[config.mk]
export PLATFORM = asap7
export DESIGN_NAME = if_id
export DESIGN_NICKNAME = d
export VERILOG_FILES = /design/src/rtl/if_id.sv
export SDC_FILE = /design/constraint.sdc
export NUM_CORES = 1
export LEC_CHECK = 0
export BUFFER_PORTS_ARGS = -buffer_cell BUFx4_ASAP7_75t_R
export CORE_MARGIN = 1.5
export CORE_UTILIZATION = 50
export CORNER = TC
export CTS_CLUSTER_DIAMETER = 15
export DETAILED_ROUTE_END_ITERATION = 7
export PLACE_DENSITY = 0.95
export SYNTH_ARGS = -nofsm -noshare
export SYNTH_HDL_FRONTEND = slang
export SYNTH_SLANG_ARGS = --single-unit
export TNS_END_PERCENT = 20
[constraint.sdc]
# times in ps, capacitances in fF
create_clock -name clk -period 780 [get_ports clk]
set_input_delay 117 -clock clk [delete_from_list [all_inputs] [get_ports clk]]
set_output_delay 117 -clock clk [all_outputs]
set_load 5 [all_outputs]
[src/rtl/if_id.sv]
// IF/ID pipeline register with load-use hazard detection and branch flush.
// Optional perf counters (stallCount/flushCount) enabled by defining IF_ID_PERF_CNT_EN.
module if_id #(
    parameter int WORD_BITWIDTH    = 32,
    parameter int REG_NUM_BITWIDTH = 5
) (
    input  logic                        clk,
    input  logic                        rst_n,
    input  logic [WORD_BITWIDTH-1:0]    if_pc,
    input  logic [31:0]                 if_inst,
    input  logic                        if_valid,
    input  logic                        branchTaken,
    input  logic                        ex_memRead,
    input  logic [REG_NUM_BITWIDTH-1:0] ex_regToWrite,
    output logic [WORD_BITWIDTH-1:0]    id_pc,
    output logic [31:0]                 id_inst,
    output logic                        id_valid,
    output logic [6:0]                  id_opcode,
    output logic [REG_NUM_BITWIDTH-1:0] id_Rs1,
    output logic [REG_NUM_BITWIDTH-1:0] id_Rs2,
    output logic [REG_NUM_BITWIDTH-1:0] id_rd,
    output logic                        hazard,
    output logic                        pcWrite,
    output logic [31:0]                 stallCount,
    output logic [31:0]                 flushCount
);

    localparam logic [31:0] NOP_INST = 32'h00000013;

    logic [WORD_BITWIDTH-1:0] r_pc;
    logic [31:0]              r_inst;
    logic                     r_valid;

    logic                     w_uses_rs1;
    logic                     w_uses_rs2;
    logic                     w_raw_hazard;
    logic                     w_hazard;

    assign id_pc     = r_pc;
    assign id_inst   = r_inst;
    assign id_valid  = r_valid;
    assign id_opcode = r_inst[6:0];
    assign id_Rs1    = REG_NUM_BITWIDTH'(r_inst[19:15]);
    assign id_Rs2    = REG_NUM_BITWIDTH'(r_inst[24:20]);
    assign id_rd     = REG_NUM_BITWIDTH'(r_inst[11:7]);

    always_comb begin
        w_uses_rs1 = 1'b1;
        w_uses_rs2 = 1'b0;
        case (r_inst[6:0])
            7'b0110111, 7'b0010111, 7'b1101111: w_uses_rs1 = 1'b0;
            default:                            w_uses_rs1 = 1'b1;
        endcase
        case (r_inst[6:0])
            7'b0110011, 7'b0100011, 7'b1100011: w_uses_rs2 = 1'b1;
            default:                            w_uses_rs2 = 1'b0;
        endcase
    end

    assign w_raw_hazard = r_valid && ex_memRead && (ex_regToWrite != '0) &&
                          ((w_uses_rs1 && (ex_regToWrite == id_Rs1)) ||
                           (w_uses_rs2 && (ex_regToWrite == id_Rs2)));
    // A taken branch squashes ID anyway, so the stall is dropped and fetch takes the redirect.
    assign w_hazard = w_raw_hazard && !branchTaken;
    assign hazard   = w_hazard;
    assign pcWrite  = !w_hazard;

    always_ff @(posedge clk or negedge rst_n) begin
        if (!rst_n) begin
            r_pc    <= '0;
            r_inst  <= NOP_INST;
            r_valid <= 1'b0;
        end else if (branchTaken) begin
            r_pc    <= '0;
            r_inst  <= NOP_INST;
            r_valid <= 1'b0;
        end else if (!w_hazard) begin
            r_pc <= if_pc;
            if (if_valid) begin
                r_inst  <= if_inst;
                r_valid <= 1'b1;
            end else begin
                r_inst  <= NOP_INST;
                r_valid <= 1'b0;
            end
        end
    end

`ifdef IF_ID_PERF_CNT_EN
    logic [31:0] r_stall_cnt;
    logic [31:0] r_flush_cnt;

    // Both counters saturate at all-ones rather than wrapping.
    always_ff @(posedge clk or negedge rst_n) begin
        if (!rst_n) begin
            r_stall_cnt <= '0;
            r_flush_cnt <= '0;
        end else begin
            if (w_hazard && (r_stall_cnt != '1))
                r_stall_cnt <= r_stall_cnt + 32'd1;
            if (branchTaken && (r_flush_cnt != '1))
                r_flush_cnt <= r_flush_cnt + 32'd1;
        end
    end

    assign stallCount = r_stall_cnt;
    assign flushCount = r_flush_cnt;
`else
    assign stallCount = '0;
    assign flushCount = '0;
`endif

endmodule

==> results.tsv, run 1 <==
stage	metric	value	unit
clock_network	cts.path.max_buffers	2	
sta	number_of_max_slew_violations_in_the_final_report	0	
sta	timing.max_slew.rel_slack	0.330	
clock_network	clk_root_buf	BUFx2_ASAP7_75t_R	
floorplanning	chipWidth	13.3	um
route	ant_nets	0	
sta	maxClockFrequency	1840	MHz
critical_path	cp_data_arrival_time	427	ps
grt	grt_first_pass_wirelength	2200	um
min_path	min_path_type	primary input to asynchronous set/reset pin	
grt	grt_pass1_vias	4129	
route	wirelength_m2	438	um
sta	rsz0062_at_grt	false	
power	leakagePower	55.6	nW
yosys	avgSynthCellArea	0.130	sq um
yosys	synth_simple_gate_area_frac	0.136	
clock_network	cts_hold_buf	0	
clock_network	clock_latency	62	ps
route	initialDrtViolationCount	166	
layout	antennaDiodeCount	0	
yosys	post-synth-top-area-fraction	0.463	
floorplanning	floorplan.io_pins	227	
floorplanning	floorplan.rows	37	
yosys	post_syn_area	53.3	sq um
sta	sum_neg_setup_slack	0	ps
sta	post-route-period-util	0.697	
layout	finalInstanceArea	70.9	sq um
placement	gp_routability_congestion	0.553	
yosys	synth_xor_xnor_area_share	0.0197	
clock_network	cts_post_setup_buffers_inserted	0	
critical_path	required_time_reported_for_the_critical_path_endpoint	663	ps
route	vias_per_cell	6.26	
sta	time_the_worst_path_needs_with_i_o_delays_and_setup	544	ps
floorplanning	core	102	sq um
route	drc	0	
layout	final.fill_count	522	
layout	final_core_density	0.692	
run_status	status	completed	
grt	groute.usage.overall	0.0958	
route	drtPass1Iterations	4	
grt	grt_remaining_overflow	0	
sta	clock_skew	6.60	ps
yosys	post_synth_num_cell_types	21	
grt	grt_start_max_net_pins	68	
placement	port-buffer-count	162	
yosys	synth_compound_gate_area_share	0.161	
route	totalWireLength	1430	um
clock_network	clock_buffers_created_by_tritoncts	9	
sta	timing_worst_slew_pin_value	214	ps
yosys	synth_comb_area_leader	buffers and inverters	
floorplanning	floorplan.die.height	13.3	um
power	ir_worst_vdd	0.00111	V
yosys	synth_seq_area_share	0.463	
floorplanning	initial_cell_density_of_the_core	0.520	
layout	fraction_of_layout_cells_with_a_size_suffix_above_1	0.409	
clock_network	cts_max_level	3	
route	wl_cell	2.10	um
yosys	post_synth_fa_ha_maj_area_fraction	0	
placement	dp.final_hpwl	1110	um
floorplanning	fp.dieArea	177	sq um
critical_path	endpoint_kind	output pin	
yosys	postSynthRegisterBits	65	
yosys	synth_top_cells_by_area	DFFASRHQNx1_ASAP7_75t_R 46%, BUFx2_ASAP7_75t_R 15%, AO32x1_ASAP7_75t_R 13%	
yosys	synth_top_cell_by_area	DFFASRHQNx1_ASAP7_75t_R	
layout	final_nets	674	
placement	postPlaceCellArea	69.2	sq um
critical_path	path_class	primary input to output pin	
clock_network	tritoncts	built	
critical_path	crit_path_start_kind	primary input	
yosys	synth.yosys.warnings	1	
route	m3WireLength	656	um
clock_network	cts_num_sinks	65	
clock_network	clkTransAtPathRegs	33	ps
layout	area.growth.synth_to_final	33.1	%
route	detailroute.via_count	4243	
flow_run	maxCapViolations	0	
critical_path	crit_fanout	67	
sta	setup_ws	236	ps
placement	setup_slack_at_placement	237	ps
clock_network	postCtsResizedCells	0	
sta	timing.final.hold_violations	0	
power	power.density_cell_area	2890	nW/um^2
sta	finalSetupViolations	0	
route	route.m4.wl	222	um
yosys	synthesis.instances	409	
-- power breakdown --
part	leakage (nW)	internal [mW]	switching [mW]
Sequential	10.3	0.0706	0.00205
Combinational	43.2	0.0231	0.0375
Clock	2.15	0.0384	0.0334
-- per-stage QoR --
step | power [mW] | hold WS [ps] | std cells
final | 0.205 | 77.4 | 678
after global routing | 0.212 | 70.4 | 678
after CTS | 0.205 | 76.4 | 678
after detailed placement | 0.135 | 85.9 | 663
after global placement | 0.134 | 84.4 | 663
after floorplan | 0.118 | 77.1 | 536
-- synthesized netlist by cell type (all sizes together) --
cell type / instances
BUF: 112
INV: 71
AND2: 65
DFFASRHQN: 65
AO32: 61
XNOR2: 6
NOR2: 5
OR4: 4
AOI22: 3
OR5: 3
AO221: 2
OA21: 2
OAI21: 2
OAI22: 2
OR3: 2
AND4: 1
NAND2: 1
TIEHI: 1
TIELO: 1
-- layout by cell type, fill, tap and decap left out --
cell	synthesis	final
BUFx4_ASAP7_75t_R	0	162
INVx1_ASAP7_75t_R	71	71
AND2x2_ASAP7_75t_R	65	65
DFFASRHQNx1_ASAP7_75t_R	65	65
TIEHIx1_ASAP7_75t_R	1	65
TIELOx1_ASAP7_75t_R	1	64
AO32x1_ASAP7_75t_R	61	61
BUFx2_ASAP7_75t_R	108	10
XNOR2x1_ASAP7_75t_R	6	6
NOR2x1_ASAP7_75t_R	5	5
OR4x1_ASAP7_75t_R	4	4
BUFx10_ASAP7_75t_R	0	4
OR5x1_ASAP7_75t_R	3	3
AOI22x1_ASAP7_75t_R	3	3
BUFx3_ASAP7_75t_R	0	3
OAI22x1_ASAP7_75t_R	2	2
AO221x1_ASAP7_75t_R	2	2
OR3x1_ASAP7_75t_R	2	2
OA21x2_ASAP7_75t_R	2	2
OAI21x1_ASAP7_75t_R	2	2
AND4x1_ASAP7_75t_R	1	1
NAND2x1_ASAP7_75t_R	1	1
BUFx8_ASAP7_75t_R	0	1
-- worst paths after layout --
kind / startpoint / depth (start not counted) / endpoint / slack [ps]
min: rst_n / 1 / id_inst[12]$_DFFE_PN0P_ / 77
min reg2reg: id_inst[4]$_DFFE_PN1P_ / 2 / id_inst[4]$_DFFE_PN1P_ / 84
max reg2reg: id_inst[19]$_DFFE_PN0P_ / 6 / id_pc[5]$_DFFE_PN0P_ / 380
min in group clk: if_inst[9] / 2 / id_inst[9]$_DFFE_PN0P_ / 79
max: branchTaken / 7 / pcWrite / 236
max in group asynchronous: rst_n / 1 / id_inst[0]$_DFFE_PN1P_ / 624
-- worst max-delay path: stages --
cell	delay (ps)
BUFx4_ASAP7_75t_R	23
INVx1_ASAP7_75t_R	9
BUFx3_ASAP7_75t_R	40
AND4x1_ASAP7_75t_R	50
OAI21x1_ASAP7_75t_R	14
OA21x2_ASAP7_75t_R	93
BUFx4_ASAP7_75t_R	72
-- cell families (layout without fill, tap and decap cells) --
group	Yosys count	count (layout)
flops	65	65
xor+xnor	6	6
other cells	2	129
simple gates	81	81
buf+inv	183	251
compound gates	72	72
-- metal layers --
metal	GRT usage	vias up	part of all wire
M3	0.182	413	0.46
M6	0	0	0
M4	0.0610	123	0.16
M5	0.0451	0	0.075
M1	-	1511	-
M2	0.186	2196	0.31
M7	0	-	0
-- registers in the layout, indices dropped and copies added, names as in the netlist --
name	count
id_inst	32
id_pc	32
id_valid	1
-- area by class of cell --
cell class	instances	area, sq um	area share
clock buffers	15	1.72	0.0243
inverters	71	3.11	0.0438
flip-flops and latches	65	24.6	0.347
repair buffers	165	16.8	0.237
tie cells	129	5.64	0.0795
well taps	74	2.16	0.0304
multi-input cells	159	16.9	0.238
(Power assumes the default switching activity.)
==> run 2: changes to the inputs <==
--- a/config.mk
+++ b/config.mk
@@ -7,11 +7,11 @@
 export LEC_CHECK = 0
 export BUFFER_PORTS_ARGS = -buffer_cell BUFx4_ASAP7_75t_R
 export CORE_MARGIN = 1.5
-export CORE_UTILIZATION = 50
+export CORE_UTILIZATION = 47
 export CORNER = TC
 export CTS_CLUSTER_DIAMETER = 15
 export DETAILED_ROUTE_END_ITERATION = 7
-export PLACE_DENSITY = 0.95
+export PLACE_DENSITY = 0.93
 export SYNTH_ARGS = -nofsm -noshare
 export SYNTH_HDL_FRONTEND = slang
 export SYNTH_SLANG_ARGS = --single-unit
==> constraint.sdc (replaced) <==
# times in ps, capacitances in fF
create_clock -name clk -period 535 [get_ports clk]
set_input_delay 80.25 -clock clk [delete_from_list [all_inputs] [get_ports clk]]
set_output_delay 80.25 -clock clk [all_outputs]
set_load 5 [all_outputs]
==> run 2 against run 1 <==
Against the previous run: sequential cell count unchanged; first-iteration DRC count decreased by 20%; power increased by 36%; highest routed layer unchanged; sequential power increased by 46%.
==> results.tsv, run 2 (synthesis gave the netlist of run 1 again) <==
stage	metric	value	unit	change
layout	final_core_density	0.651		was 0.692
clock_network	clk_root_buf	BUFx2_ASAP7_75t_R		unchanged
clock_network	cts_num_sinks	65		unchanged
placement	gp_routability_congestion	0.557		was 0.553
route	initialDrtViolationCount	132		was 166
route	wirelength_m2	432	um	was 438 um
power	leakagePower	55.3	nW	was 55.6 nW
layout	layout_common_cells	162 x BUFx4_ASAP7_75t_R, 71 x INVx1_ASAP7_75t_R, 65 x AND2x2_ASAP7_75t_R, 65 x DFFASRHQNx1_ASAP7_75t_R, 65 x TIEHIx1_ASAP7_75t_R		unchanged
clock_network	clock_latency	64	ps	was 62 ps
sta	timing_worst_slew_pin_value	181	ps	was 214 ps
sta	post-route-period-util	0.794		
route	vias_per_cell	6.19		was 6.26
clock_network	cts_hold_buf	0		unchanged
route	wl_cell	2.09	um	was 2.10 um
floorplanning	floorplan.rows	38		was 37
floorplanning	fp.dieArea	186	sq um	was 177 sq um
critical_path	path_class	flop to output pin		was primary input to output pin
sta	finalSetupViolations	0		unchanged
clock_network	clkTransAtPathRegs	36	ps	was 33 ps
floorplanning	floorplan.die.height	13.6	um	was 13.3 um
clock_network	cts_post_setup_buffers_inserted	0		unchanged
power	ir_worst_vdd	0.00140	V	was 0.00111 V
run_status	status	completed		unchanged
route	totalWireLength	1420	um	was 1430 um
sta	clock_skew	6.79	ps	was 6.60 ps
layout	fraction_of_layout_cells_with_a_size_suffix_above_1	0.411		was 0.409
flow_run	maxCapViolations	0		unchanged
critical_path	cp_data_arrival_time	345	ps	was 427 ps
placement	dp.final_hpwl	1110	um	about the same
grt	grt_first_pass_wirelength	2130	um	was 2200 um
route	route.m4.wl	230	um	was 222 um
critical_path	crit_fanout	17		was 67
layout	leading_cell_type_in_the_layout_fill_and_taps_excluded	BUFx4_ASAP7_75t_R		unchanged
clock_network	cts_max_level	3		unchanged
critical_path	crit_path_start_kind	flop		was primary input
sta	timing.max_slew.rel_slack	0.435		was 0.330
clock_network	postCtsResizedCells	0		unchanged
placement	postPlaceCellArea	69.4	sq um	was 69.2 sq um
clock_network	tritoncts	built		unchanged
layout	antennaDiodeCount	0		unchanged
sta	sum_neg_setup_slack	0	ps	unchanged
min_path	min_path_type	primary input to flop		was primary input to asynchronous set/reset pin
clock_network	cts.path.max_buffers	2		unchanged
floorplanning	chipWidth	13.6	um	was 13.3 um
sta	worst_hold_slack	39.6	ps	was 77.4 ps
layout	final.fill_count	544		was 522
sta	maxClockFrequency	2350	MHz	
grt	grt_remaining_overflow	0		unchanged
layout	final_nets	675		was 674
route	m3WireLength	655	um	was 656 um
floorplanning	initial_cell_density_of_the_core	0.491		was 0.520
sta	time_the_worst_path_needs_with_i_o_delays_and_setup	425	ps	
critical_path	required_time_reported_for_the_critical_path_endpoint	455	ps	was 663 ps
route	ant_nets	0		unchanged
floorplanning	floorplan.io_pins	227		unchanged
route	drtPass1Iterations	4		unchanged
grt	grt_start_max_net_pins	66		was 68
route	drc	0		unchanged
layout	finalInstanceArea	70.7	sq um	was 70.9 sq um
grt	grt_pass1_vias	4110		was 4,129
layout	area.growth.synth_to_final	32.8	%	was 33.1%
grt	groute.usage.overall	0.0911		was 0.0958
power	design_power_total	279	uW	was 205 uW
power	power.density_cell_area	3940	nW/um^2	was 2890 nW/um^2
critical_path	endpoint_kind	output pin		unchanged
route	detailroute.via_count	4222		was 4,243
floorplanning	core	109	sq um	was 102 sq um
sta	number_of_max_slew_violations_in_the_final_report	0		unchanged
clock_network	clock_buffers_created_by_tritoncts	9		unchanged
sta	rsz0062_at_grt	false		unchanged
sta	timing.final.hold_violations	0		unchanged
placement	port-buffer-count	162		unchanged
run 2: cell count changes in the layout (fill, tap and decap cells not counted):
cell / before / now
BUFx2_ASAP7_75t_R: 10 / 11
BUFx6f_ASAP7_75t_R: 0 / 1
INVx3_ASAP7_75t_R: 0 / 3
BUFx10_ASAP7_75t_R: 4 / 1
BUFx8_ASAP7_75t_R: 1 / 0
INVx5_ASAP7_75t_R: 0 / 1
run 2: path summary, 6_finish.rpt:
path                       slack, ps                      end                    start  cells after the start
max                              110                   hazard  id_inst[22]$_DFFE_PN0P_                      6
min                               40  id_inst[15]$_DFFE_PN0P_              if_inst[15]                      2
max reg2reg                      166     id_pc[3]$_DFFE_PN0P_  id_inst[22]$_DFFE_PN0P_                      6
min reg2reg                       82   id_inst[1]$_DFFE_PN1P_   id_inst[1]$_DFFE_PN1P_                      2
max in group asynchronous        412   id_inst[4]$_DFFE_PN1P_                    rst_n                      1
min in group asynchronous         40  id_inst[12]$_DFFE_PN0P_                    rst_n                      1
run 2: layout make-up:
cell class              instances  area, sq um  share of cell area
flip-flops and latches         65         24.6               0.348
repair buffers                166         16.9               0.239
multi-input cells             159         16.9               0.238
tie cells                     129         5.64              0.0798
inverters                      71         3.11              0.0439
well taps                      76         2.22              0.0313
clock buffers                  12         1.01              0.0142
clock inverters                 4        0.321             0.00453
run 2: power breakdown:
| group | internal, mW | switching [mW] | total (mW) |
|---|---|---|---|
| clock network | 0.0317 | 0.0534 | 0.0851 |
| logic | 0.0337 | 0.0545 | 0.0883 |
| registers | 0.103 | 0.00293 | 0.106 |
| total | 0.168 | 0.111 | 0.279 |
run 2: per-layer routing:
layer  vias to the layer above  track usage  share of wire
M2                        2142        0.179           0.30
M7                           -            0              0
M6                           0            0              0
M4                         128       0.0570           0.16
M3                         436        0.176           0.46
M1                        1516            -              -
M5                           0       0.0383          0.074
run 2: per-stage QoR:
step                      setup WS, ps  cells
after floorplan                    179    536
after global placement             157    666
after detailed placement           152    666
after CTS                          110    682
after global routing              99.7    682
final                              110    682
run 2: worst max-delay path: stages, from the launching register on:
cell	delay, ps
DFFASRHQNx1_ASAP7_75t_R	76
XNOR2x1_ASAP7_75t_R	28
OR5x1_ASAP7_75t_R	50
OR4x1_ASAP7_75t_R	38
OA21x2_ASAP7_75t_R	35
INVx1_ASAP7_75t_R	18
BUFx4_ASAP7_75t_R	32
